--- config.mk ---
export PLATFORM = ihp-sg13g2
export DESIGN_NAME = adder8_flat
export DESIGN_NICKNAME = d
export VERILOG_FILES = /design/src/rtl/adder8_if.sv /design/src/rtl/adder8.sv /design/src/flat_wrapper.sv
export SDC_FILE = /design/constraint.sdc
export NUM_CORES = 1
export LEC_CHECK = 0
export BUFFER_PORTS_ARGS = -buffer_cell sg13g2_buf_2
export CELL_PAD_IN_SITES_DETAIL_PLACEMENT = 0
export CELL_PAD_IN_SITES_GLOBAL_PLACEMENT = 1
export CORE_MARGIN = 17
export CORE_UTILIZATION = 30
export CTS_CLUSTER_DIAMETER = 60
export DETAILED_ROUTE_END_ITERATION = 10
export GPL_TIMING_DRIVEN = 0
export PLACE_DENSITY = 0.7
export RECOVER_POWER = 25
export SETUP_SLACK_MARGIN = 0.4
export SYNTH_ARGS = -nofsm -noshare
export SYNTH_HDL_FRONTEND = slang
export SYNTH_HIERARCHICAL = 1
export SYNTH_SLANG_ARGS = --single-unit
--- constraint.sdc ---
create_clock -name clk -period 2.4 [get_ports clk]
set_input_delay 0.12 -clock clk [delete_from_list [all_inputs] [get_ports clk]]
set_output_delay 0.12 -clock clk [all_outputs]
set_load 0.1 [all_outputs]
--- src/rtl/adder8_if.sv ---
// Operand/result bundle for adder8: the master drives operands and in_valid,
// the slave (adder) returns the combinational and registered results.
interface adder8_if #(
  parameter int WIDTH = 8
);
  logic [WIDTH-1:0] in1;
  logic [WIDTH-1:0] in2;
  logic             in_valid;
  logic [WIDTH-1:0] sum;
  logic             carry;
  logic             ovf;
  logic             zero;
  logic [WIDTH-1:0] sum_q;
  logic             carry_q;
  logic             ovf_q;
  logic             out_valid;

  modport master (
    output in1, in2, in_valid,
    input  sum, carry, ovf, zero, sum_q, carry_q, ovf_q, out_valid
  );

  modport slave (
    input  in1, in2, in_valid,
    output sum, carry, ovf, zero, sum_q, carry_q, ovf_q, out_valid
  );
endinterface

--- src/rtl/adder8.sv ---
// Unsigned ripple-carry adder with carry-out, signed-overflow and zero flags,
// plus a one-stage registered copy of the result qualified by in_valid.
module adder8_fa (
  input  logic a,
  input  logic b,
  input  logic ci,
  output logic s,
  output logic co
);
  assign s  = a ^ b ^ ci;
  assign co = (a & b) | (ci & (a ^ b));
endmodule

module adder8 #(
  parameter int WIDTH = 8
) (
  input logic     clk,
  input logic     rst,
  adder8_if.slave bus
);
  localparam int STAGES = 1;
  localparam int MSB    = WIDTH - 1;

  typedef struct packed {
    logic [WIDTH-1:0] sum;
    logic             carry;
    logic             ovf;
  } res_t;

  logic [WIDTH:0]   c;
  logic [WIDTH-1:0] s;
  res_t             res_d;
  res_t             res_q;
  logic [STAGES:0]  vld_pipe;

  assign c[0] = 1'b0;

  // One full-adder cell per bit; carry ripples LSB to MSB.
  for (genvar gi = 0; gi < WIDTH; gi++) begin : g_fa
    adder8_fa u_fa (
      .a  (bus.in1[gi]),
      .b  (bus.in2[gi]),
      .ci (c[gi]),
      .s  (s[gi]),
      .co (c[gi+1])
    );
  end

  assign res_d.sum   = s;
  assign res_d.carry = c[WIDTH];
  assign res_d.ovf   = (bus.in1[MSB] == bus.in2[MSB]) && (s[MSB] != bus.in1[MSB]);

  assign bus.sum   = res_d.sum;
  assign bus.carry = res_d.carry;
  assign bus.ovf   = res_d.ovf;
  assign bus.zero  = ~|s;

  assign vld_pipe[0] = bus.in_valid;

  // Reset beats a coincident in_valid; without in_valid the result holds.
  always_ff @(posedge clk) begin
    if (rst) begin
      res_q              <= '0;
      vld_pipe[STAGES:1] <= '0;
    end else begin
      if (vld_pipe[0]) res_q <= res_d;
      vld_pipe[STAGES:1] <= vld_pipe[STAGES-1:0];
    end
  end

  assign bus.sum_q     = res_q.sum;
  assign bus.carry_q   = res_q.carry;
  assign bus.ovf_q     = res_q.ovf;
  assign bus.out_valid = vld_pipe[STAGES];
endmodule

--- src/flat_wrapper.sv ---
// flat-port wrapper written by rule: the top's interface ports become plain ports
module adder8_flat 
#(
  parameter int WIDTH = 8
)
  (clk, rst, bus_in1, bus_in2, bus_in_valid, bus_sum, bus_carry, bus_ovf, bus_zero, bus_sum_q, bus_carry_q, bus_ovf_q, bus_out_valid);
  adder8_if #(.WIDTH(WIDTH)) bus_i ();
  input logic clk;
  input logic rst;
  input wire logic [$bits(bus_i.in1)-1:0] bus_in1;
  input wire logic [$bits(bus_i.in2)-1:0] bus_in2;
  input wire logic [$bits(bus_i.in_valid)-1:0] bus_in_valid;
  output wire logic [$bits(bus_i.sum)-1:0] bus_sum;
  output wire logic [$bits(bus_i.carry)-1:0] bus_carry;
  output wire logic [$bits(bus_i.ovf)-1:0] bus_ovf;
  output wire logic [$bits(bus_i.zero)-1:0] bus_zero;
  output wire logic [$bits(bus_i.sum_q)-1:0] bus_sum_q;
  output wire logic [$bits(bus_i.carry_q)-1:0] bus_carry_q;
  output wire logic [$bits(bus_i.ovf_q)-1:0] bus_ovf_q;
  output wire logic [$bits(bus_i.out_valid)-1:0] bus_out_valid;
  assign bus_i.in1 = bus_in1;
  assign bus_i.in2 = bus_in2;
  assign bus_i.in_valid = bus_in_valid;
  assign bus_sum = bus_i.sum;
  assign bus_carry = bus_i.carry;
  assign bus_ovf = bus_i.ovf;
  assign bus_zero = bus_i.zero;
  assign bus_sum_q = bus_i.sum_q;
  assign bus_carry_q = bus_i.carry_q;
  assign bus_ovf_q = bus_i.ovf_q;
  assign bus_out_valid = bus_i.out_valid;
  adder8 #(.WIDTH(WIDTH)) u_core (.clk(clk), .rst(rst), .bus(bus_i));
endmodule
## Word level (Yosys, flattened, before mapping)

Index checks and enable logic that the tools add are counted.

| word-level totals | value |
|---|---|
| register bits after elaboration | 11 |
| input port bits | 19 |
| output and inout port bits | 22 |
| word-level logic and storage cells | 46 |

| operators by class | value |
|---|---|
| equality and inequality tests | 2 |
| bitwise logic cells | 37 |
| reductions and logical operators | 3 |

Operators by type and width:

| operator | count |
|---|---|
| $and 1x1->1 | 15 |
| $xor 1x1->1 | 15 |
| $reduce_or 8->1 | 1 |
| $or 1x1->1 | 7 |
| $eq 1x1->1 | 1 |
| $logic_and 1x1->1 | 1 |
| $logic_not 1->1 | 1 |
| $ne 1x1->1 | 1 |

## Depth between registers and ports, before layout

Gate-level depths: netlist of run 1.

| logic depth | value |
|---|---|
| depth after elaboration | 16 |
| mapped depth | 19 |
| gate-level depth less buffers | 19 |

## By module

Netlist of run 1, hierarchy kept.

Modules (own cells, without submodules):

| module | times used | cells an instance | area an instance (um^2) | seq. area each (um^2) |
|---|---|---|---|---|
| adder8 | 1 | 54 | 909.0 | 538.9 |
| adder8_fa | 8 | 5 | 52.6 | 0.0 |

## Least setup slack after synthesis of run 1

OpenSTA, ideal clock, no wires.

| path | value |
|---|---|
| path type | input port to output port |
| start point | input port bus_in2[0] |
| end point | output port bus_ovf |
| arrival | 2.868 ns |
| required time | 2.280 ns |
| path slack | -0.588 ns |
| cell stages on the path | 18 |
| path buffers | 0 |
| path through | nor2_1 -> nor2_1 -> a21oi_1 -> nor2_1 -> a21oi_1 -> nor2_1 -> a21oi_1 -> nor2_1 -> a21oi_1 -> nor2_1 -> a21oi_1 -> nor2_1 -> a21oi_1 -> nor2_1 -> xnor2_1 -> xnor2_1 -> a22oi_1 -> inv_1 |

| on the way | value |
|---|---|
| longest elaborated chain between the ends | 16 |

RTL lines:

| element | RTL line | RTL |
|---|---|---|
| from (decl) | flat_wrapper.sv:11 | `input wire logic [$bits(bus_i.in2)-1:0] bus_in2;` |
| $and 1x1->1 | adder8.sv:11 | `assign co = (a & b) \| (ci & (a ^ b));` |
| net u_core.c[1] | adder8.sv:30 | `logic [WIDTH:0] c;` |
| $and 1x1->1 | adder8.sv:11 |  |
| $or 1x1->1 | adder8.sv:11 |  |
| net u_core.c[2] | adder8.sv:30 |  |
| $and 1x1->1 | adder8.sv:11 |  |
| $or 1x1->1 | adder8.sv:11 |  |
| net u_core.c[3] | adder8.sv:30 |  |
| [2 not listed] | - |  |
| net u_core.c[4] | adder8.sv:30 |  |
| [2 not listed] | - |  |
| net u_core.c[5] | adder8.sv:30 |  |
| [2 not listed] | - |  |
| net u_core.c[6] | adder8.sv:30 |  |
| $and 1x1->1 | adder8.sv:11 |  |
| $or 1x1->1 | adder8.sv:11 |  |
| net u_core.c[7] | adder8.sv:30 |  |
| $xor 1x1->1 | adder8.sv:10 | `assign s = a ^ b ^ ci;` |
| net bus_sum[7] | flat_wrapper.sv:13 | `output wire logic [$bits(bus_i.sum)-1:0] bus_sum;` |
| $ne 1x1->1 | adder8.sv:51 | `assign res_d.ovf = (bus.in1[MSB] == bus.in2[MSB]) && (s[MSB] != bus.in1[MSB]);` |
| $logic_and 1x1->1 | adder8.sv:51 |  |
| to (decl) | flat_wrapper.sv:15 | `output wire logic [$bits(bus_i.ovf)-1:0] bus_ovf;` |

The timed path passes the listed nets, and every way through them passes these cells.

## Final worst setup path of run 1

| path | value |
|---|---|
| start point | input port bus_in2[0] |
| end point | register u_core.res_q (netlist bit u_core/bus.ovf_q) |

| on the way | value |
|---|---|
| longest elaborated chain between the ends | 16 |

RTL lines:

| element | RTL line | RTL |
|---|---|---|
| $and 1x1->1 | adder8.sv:11 |  |
| net u_core.c[1] | adder8.sv:30 |  |
| $and 1x1->1 | adder8.sv:11 |  |
| $or 1x1->1 | adder8.sv:11 |  |
| net u_core.c[2] | adder8.sv:30 |  |
| $and 1x1->1 | adder8.sv:11 |  |
| $or 1x1->1 | adder8.sv:11 |  |
| net u_core.c[3] | adder8.sv:30 |  |
| [2 not listed] | - |  |
| net u_core.c[4] | adder8.sv:30 |  |
| [2 not listed] | - |  |
| net u_core.c[5] | adder8.sv:30 |  |
| [1 not listed] | - |  |
| $or 1x1->1 | adder8.sv:11 |  |
| net u_core.c[6] | adder8.sv:30 |  |
| $and 1x1->1 | adder8.sv:11 |  |
| $or 1x1->1 | adder8.sv:11 |  |
| net u_core.c[7] | adder8.sv:30 |  |
| $xor 1x1->1 | adder8.sv:10 |  |
| $ne 1x1->1 | adder8.sv:51 |  |
| $logic_and 1x1->1 | adder8.sv:51 |  |
| to (signal assigned) | adder8.sv:66 | `if (vld_pipe[0]) res_q <= res_d;` |
| to (decl) | adder8.sv:33 | `res_t res_q;` |

The timed path passes the listed nets, and every way through them passes these cells.
A chain may end at the register's enable or synchronous reset.

==> reports/metrics.cfg, run 1 <==
[yosys]
synth_cell_types = 17
synth_area_mm2 = 0.00133
yosysTopAreaCell = dfrbpq_1
syn_avg_cell_area_um2 = 14.1
synth.most_common_cell = a21oi_1
synth_top_area_share_pct = 40.5
synth-seq-cells = 11
ys_warn_count = 12
synthCells = 94
synthFlopType = dfrbpq_1
synth.area.top_cells = dfrbpq_1, xnor2_1, a21oi_1
synth-seq-area-share_pct = 40.5
synth_common_cells = a21oi_1, nor2_1, xnor2_1, dfrbpq_1

[global_routing]
grt_pass1_wl_mm = 5.46
track_usage_pct = 5.01
antenna_found_initial = 0
grt_max_degree = 9
overflow = 0
grt_pass1_vias = 887

[clock_network]
root_buffer = buf_2
insertion_delay_ns = 0.16
cts_buffers = 3
clockBufferDepth = 2
clk_pin_slew_ns = 0.06
cts_tree = done
cts.htree.levels = 1
cts_num_sinks = 11

[timing]
fin_crit_sh_pct = 87.3
drv_slew = 0
fin_skew_ns = 0
worst_pin_slew_ns = 0.425
whs_ns = 0.138
slew_headroom_pct = 83.0
rsz0062_at_grt = yes
finalHoldViolCount = 0
finalSetupViolCount = 0
fmax_mhz = 477
drv_fanout = 0
fin_tns_setup_ns = 0
fin_crit_ns = 2.09

[min_path]
hold_path_class = in2reg

[detailed_routing]
dr.pass1.iters = 4
viasPerCell = 4.63
remaining_drc_errors = 0
wl_per_cell_um = 20.0
drt_iter0_drc = 13
routed-via-count = 815
wl_mm = 3.53
postRouteAntennaNets = 0

[critical_path]
path_cells = buf_1 > nor2_2 > nor2_2 > a21oi_2 > nor2_2 > a21oi_2 > nor2_2 > a21oi_2 > nor2_2 > a21oi_2 > nor2_2 > a21oi_2 > nor2_2 > a21oi_2 > nor2_2 > xnor2_1 > xnor2_1 > buf_2 > a22oi_1 > buf_1 > buf_1 > buf_1 > buf_1 > a21oi_1
required_ns = 2.44
path_buf_inv = 6
critPathMaxStageDelay_ns = 0.16
critPathCaptureType = flip-flop
cp.arrival_ns = 2.14
critPathTopFamily = compound AO/OA/AOI/OAI gates
slowest_stage = a22oi_1
cpMostUsedCell = nor2_2
path_max_fanout = 3
crit_path_start_kind = primary input
critPathKind = in2reg

[placed_design]
dp_hpwl_mm = 2.75
post-place-cells = 149
placed_area_mm2 = 0.00188
place.gp.congestion = 0.514
port_buffers = 40

[layout]
final_cells = 176
layout.nets = 196
fin_util_pct = 51.5
final_area_mm2 = 0.00219
area_delta_synth_final_pct = 64.9
n_antenna_cell = 0
drive_gt1_share_pct = 32.4

[floorplan]
rows = 17
start_util_pct = 31.2
ioPinCount = 41
fp.dieW_um = 101
taps = 0
dieArea_mm2 = 0.0101
core_mm2 = 0.00426
chipHeight_um = 101

[status]
run_status = complete, no violations

[pwr]
p_seq_share_pct = 40.9
p_clk_share_pct = 9.5
p_sw_share_pct = 41.5
ir_worst_vdd_mv = 6.11
combinationalPowerShare_pct = 49.6
powerDensity_mw_per_mm2 = 300
switching_power_mw = 0.273
internal-power_mw = 0.386
p_leak_nw = 140

[run]
drv_cap = 0

[routing by layer]
layer,vias to the layer above,global-route usage [%],routed length (um)
Metal1,465,-,-
Metal3,10,7.55,1410
Metal2,340,13.2,2060
Metal4,0,0,52
Metal5,-,0,0
[state kept, by name (all words and copies together) (netlist names)]
register              cells
u_core/bus.sum_q          8
u_core/bus.ovf_q          1
u_core/bus.carry_q        1
u_core/bus.out_valid      1
[per-stage QoR]
stage	power, mW	setup WS (ns)
final	0.659	0.305
after global routing	0.686	0.132
after CTS	0.651	0.390
after detailed placement	0.561	0.104
after global placement	0.556	0.180
after floorplan	0.496	-0.205
[cell families after synthesis]
logic type             share of synthesized area [%]
XOR/XNOR                                        17.5
AND/OR/NAND/NOR                                 24.0
other                                           1.09
flip-flops                                      40.5
buffers and inverters                           3.14
AO/OA/AOI/OAI                                   13.8
[layout make-up]
| class | count | area, um2 |
|---|---|---|
| Buffer | 3 | 29.0 |
| Clock buffer | 3 | 27.2 |
| Clock inverter | 1 | 5.44 |
| Fill cell | 267 | 2060 |
| Inverter | 2 | 16.3 |
| Multi-Input combinational cell | 76 | 818 |
| Sequential cell | 11 | 539 |
| Tie cell | 14 | 102 |
| Timing Repair Buffer | 66 | 657 |
[placed cells by master, fill, tap and decap left out, types with 2 or more instances in the layout]
cell       n
buf_8      3
nor2_1     8
dfrbpq_1  11
buf_2     32
tielo      3
nor2b_1    2
tiehi     11
nor2_2     9
xnor2_1   16
buf_1     34
buf_16     2
nand2_1    9
inv_1      2
a21oi_1   11
nand2b_1   9
a21oi_2    7
[power by group through the flow]
| stage | clock network, mW | logic (mW) | registers [mW] |
|---|---|---|---|
| after floorplan | 0 | 0.170 | 0.326 |
| after global placement | 0 | 0.282 | 0.274 |
| after detailed placement | 0 | 0.287 | 0.274 |
| after CTS | 0.0663 | 0.315 | 0.269 |
| after global routing | 0.0725 | 0.344 | 0.270 |
| final | 0.0629 | 0.327 | 0.269 |
[repair_timing]
| item | 4_1_cts | 5_1_grt |
|---|---|---|
| pin swaps | 17 | 3 |
| hold endpoints to repair | 0 | 0 |
| gates resized for setup | 10 | 5 |
| setup buffers | 20 | 3 |
| setup endpoints to repair | 3 | 5 |
| hold buffers | 0 | 0 |
[worst register-to-register path, stage delays in order (launching register included)]
cell	delay, ns
dfrbpq_1	0.20
nand2b_1	0.06
a21oi_1	0.09
[worst paths after layout]
| path | startpoint | to | slack, ns | cells after the start |
|---|---|---|---|---|
| max | bus_in2[0] | u_core/bus.ovf_q | 0.31 | 24 |
| max reg2reg | u_core/bus.sum_q[2] | u_core/bus.sum_q[2] | 1.93 | 2 |
| min | rst | u_core/bus.ovf_q | 0.14 | 4 |
| min reg2reg | u_core/bus.sum_q[7] | u_core/bus.sum_q[7] | 0.31 | 2 |
Power figures use the tool's default switching activity.
==> inputs of run 2 (changes only) <==
==> constraint.sdc (replaced) <==
create_clock -name clk -period 2.5 [get_ports clk]
set_input_delay 0.25 -clock clk [delete_from_list [all_inputs] [get_ports clk]]
set_output_delay 0.25 -clock clk [all_outputs]
set_load 0.1 [all_outputs]
==> reports/metrics.cfg, run 2 (same netlist as run 1, synthesis figures left out) <==
[layout]
multiInputGateArea_um2 = 818
fillers = 243
layout.nets = 210
final_cells = 190
fin_util_pct = 57.9
final_common_cell = buf_1
drive_gt1_share_pct = 32.6
area_delta_synth_final_pct = 85.3
register_area_um2 = 539
n_antenna_cell = 0
final_area_mm2 = 0.00246
largest_reg_flops = 8
final_cell_mix = buf_1, buf_2, xnor2_1

[pwr]
fin_total_pwr_mw = 0.685
p_leak_nw = 132
p_clk_share_pct = 9.4
internal-power_mw = 0.410
ir_worst_vdd_mv = 2.49
powerDensity_mw_per_mm2 = 278
switching_power_mw = 0.275
combinationalPowerShare_pct = 52.9
p_seq_share_pct = 37.7
p_sw_share_pct = 40.1

[detailed_routing]
dr.pass1.iters = 4
drt-metal2-wl_mm = 2.17
wl_mm = 3.70
wl_per_cell_um = 19.5
route.metal4.wl_um = 110
drt_iter0_drc = 30
top_layer_used = Metal4
routed-via-count = 884
viasPerCell = 4.65
remaining_drc_errors = 0
postRouteAntennaNets = 0
metal3_length_mm = 1.42

[critical_path]
cp-startpoint = bus_in1[0]
path_max_fanout = 4
cp.arrival_ns = 2.02
critPathCaptureType = output pin
required_ns = 2.25
r2r_start = u_core/bus.carry_q
critPathKind = in2out
crit_path_start_kind = primary input

[clock_network]
cts_num_sinks = 11
clk_pin_slew_ns = 0.07
insertion_delay_ns = 0.17
cts.htree.levels = 1
cts_tree = done
clockBufferDepth = 2
cts_buffers = 3
ctsHoldBuffers = 0
root_buffer = buf_2

[global_routing]
overflow = 0
grt_pass1_wl_mm = 5.43
antenna_found_initial = 0
grt_max_degree = 9
track_usage_pct = 5.05
grt_pass1_vias = 891

[floorplan]
core_mm2 = 0.00426
ioPinCount = 41
rows = 17
taps = 0
chipHeight_um = 101
fp.dieW_um = 101
start_util_pct = 31.2
dieArea_mm2 = 0.0101

[min_path]
min_from = rst
hold_path_class = in2reg

[placed_design]
post-place-cells = 149
placed_area_mm2 = 0.00188
port_buffers = 40
place.gp.congestion = 0.514
dp_hpwl_mm = 2.68

[timing]
finalHoldViolCount = 0
fin_tns_setup_ns = 0
worst_pin_slew_ns = 0.423
drv_slew = 0
fin_crit_ns = 2.27
drv_fanout = 0
fmax_mhz = 440
slew_headroom_pct = 83.1
fin_crit_sh_pct = 90.9
finalSetupViolCount = 0
rsz0062_at_grt = yes
fin_skew_ns = 0

[status]
run_status = complete, no violations

[run]
drv_cap = 0

run 2: cell types whose count changed in the layout (fill, tap and decap cells not counted), sizes merged:
cell  delta
buf     +14
run 2: cell type report:
type | count | share of cell area (%)
buffer | 3 | 1.18
timing repair buffer | 80 | 37.6
clock buffer | 3 | 1.10
clock inverter | 1 | 0.221
sequential | 11 | 21.9
inverter | 2 | 0.663
multi-input combinational | 76 | 33.2
tie | 14 | 4.12
run 2: path summary, 6_finish.rpt:
kind                                             to  slack, ns  cells after the start
worst max-delay path                       bus_zero       0.23                     21
worst min register to register  u_core/bus.sum_q[0]       0.31                      2
worst max register to register   u_core/bus.carry_q       2.04                      2
worst min-delay path               u_core/bus.ovf_q       0.25                      4
run 2: timing repair:
action                     CTS  global route
setup endpoints to repair    6             7
pin swaps                   18             6
gates resized for setup     12            17
setup buffers               28             9
run 2: layer usage:
layer   global-route usage (%)  up-vias
Metal5                       0        -
Metal3                    7.06       20
Metal4                   0.249        0
Metal1                       -      491
Metal2                    13.8      373
run 2: critical path, stage by stage:
cell	delay (ns)
buf_16	0.05
a21oi_2	0.03
nor2_2	0.08
a21oi_2	0.07
nor2_2	0.08
a21oi_2	0.08
nor2_2	0.08
a21oi_2	0.08
nor2_2	0.08
a21oi_2	0.07
nor2_2	0.08
a21oi_2	0.08
nor2_2	0.09
a21oi_2	0.07
nor2_2	0.06
xnor2_1	0.10
xnor2_1	0.13
buf_2	0.11
nor4_2	0.09
and2_2	0.15
buf_16	0.10
run 2: power by group through the flow:
stage               logic [mW]  registers (mW)  clock network [mW]
floorplan                0.163           0.313                   0
global placement         0.271           0.263                   0
detailed placement       0.275           0.263                   0
CTS                      0.312           0.258              0.0668
global route             0.381           0.259              0.0741
finish                   0.363           0.258              0.0644
run 2: through the flow:
stage	hold slack, ns	setup slack (ns)
finish	0.253	0.227
global route	0.243	-0.00595
CTS	0.252	0.266
detailed placement	0.295	-0.0638
global placement	0.292	0.0157
floorplan	0.362	-0.365
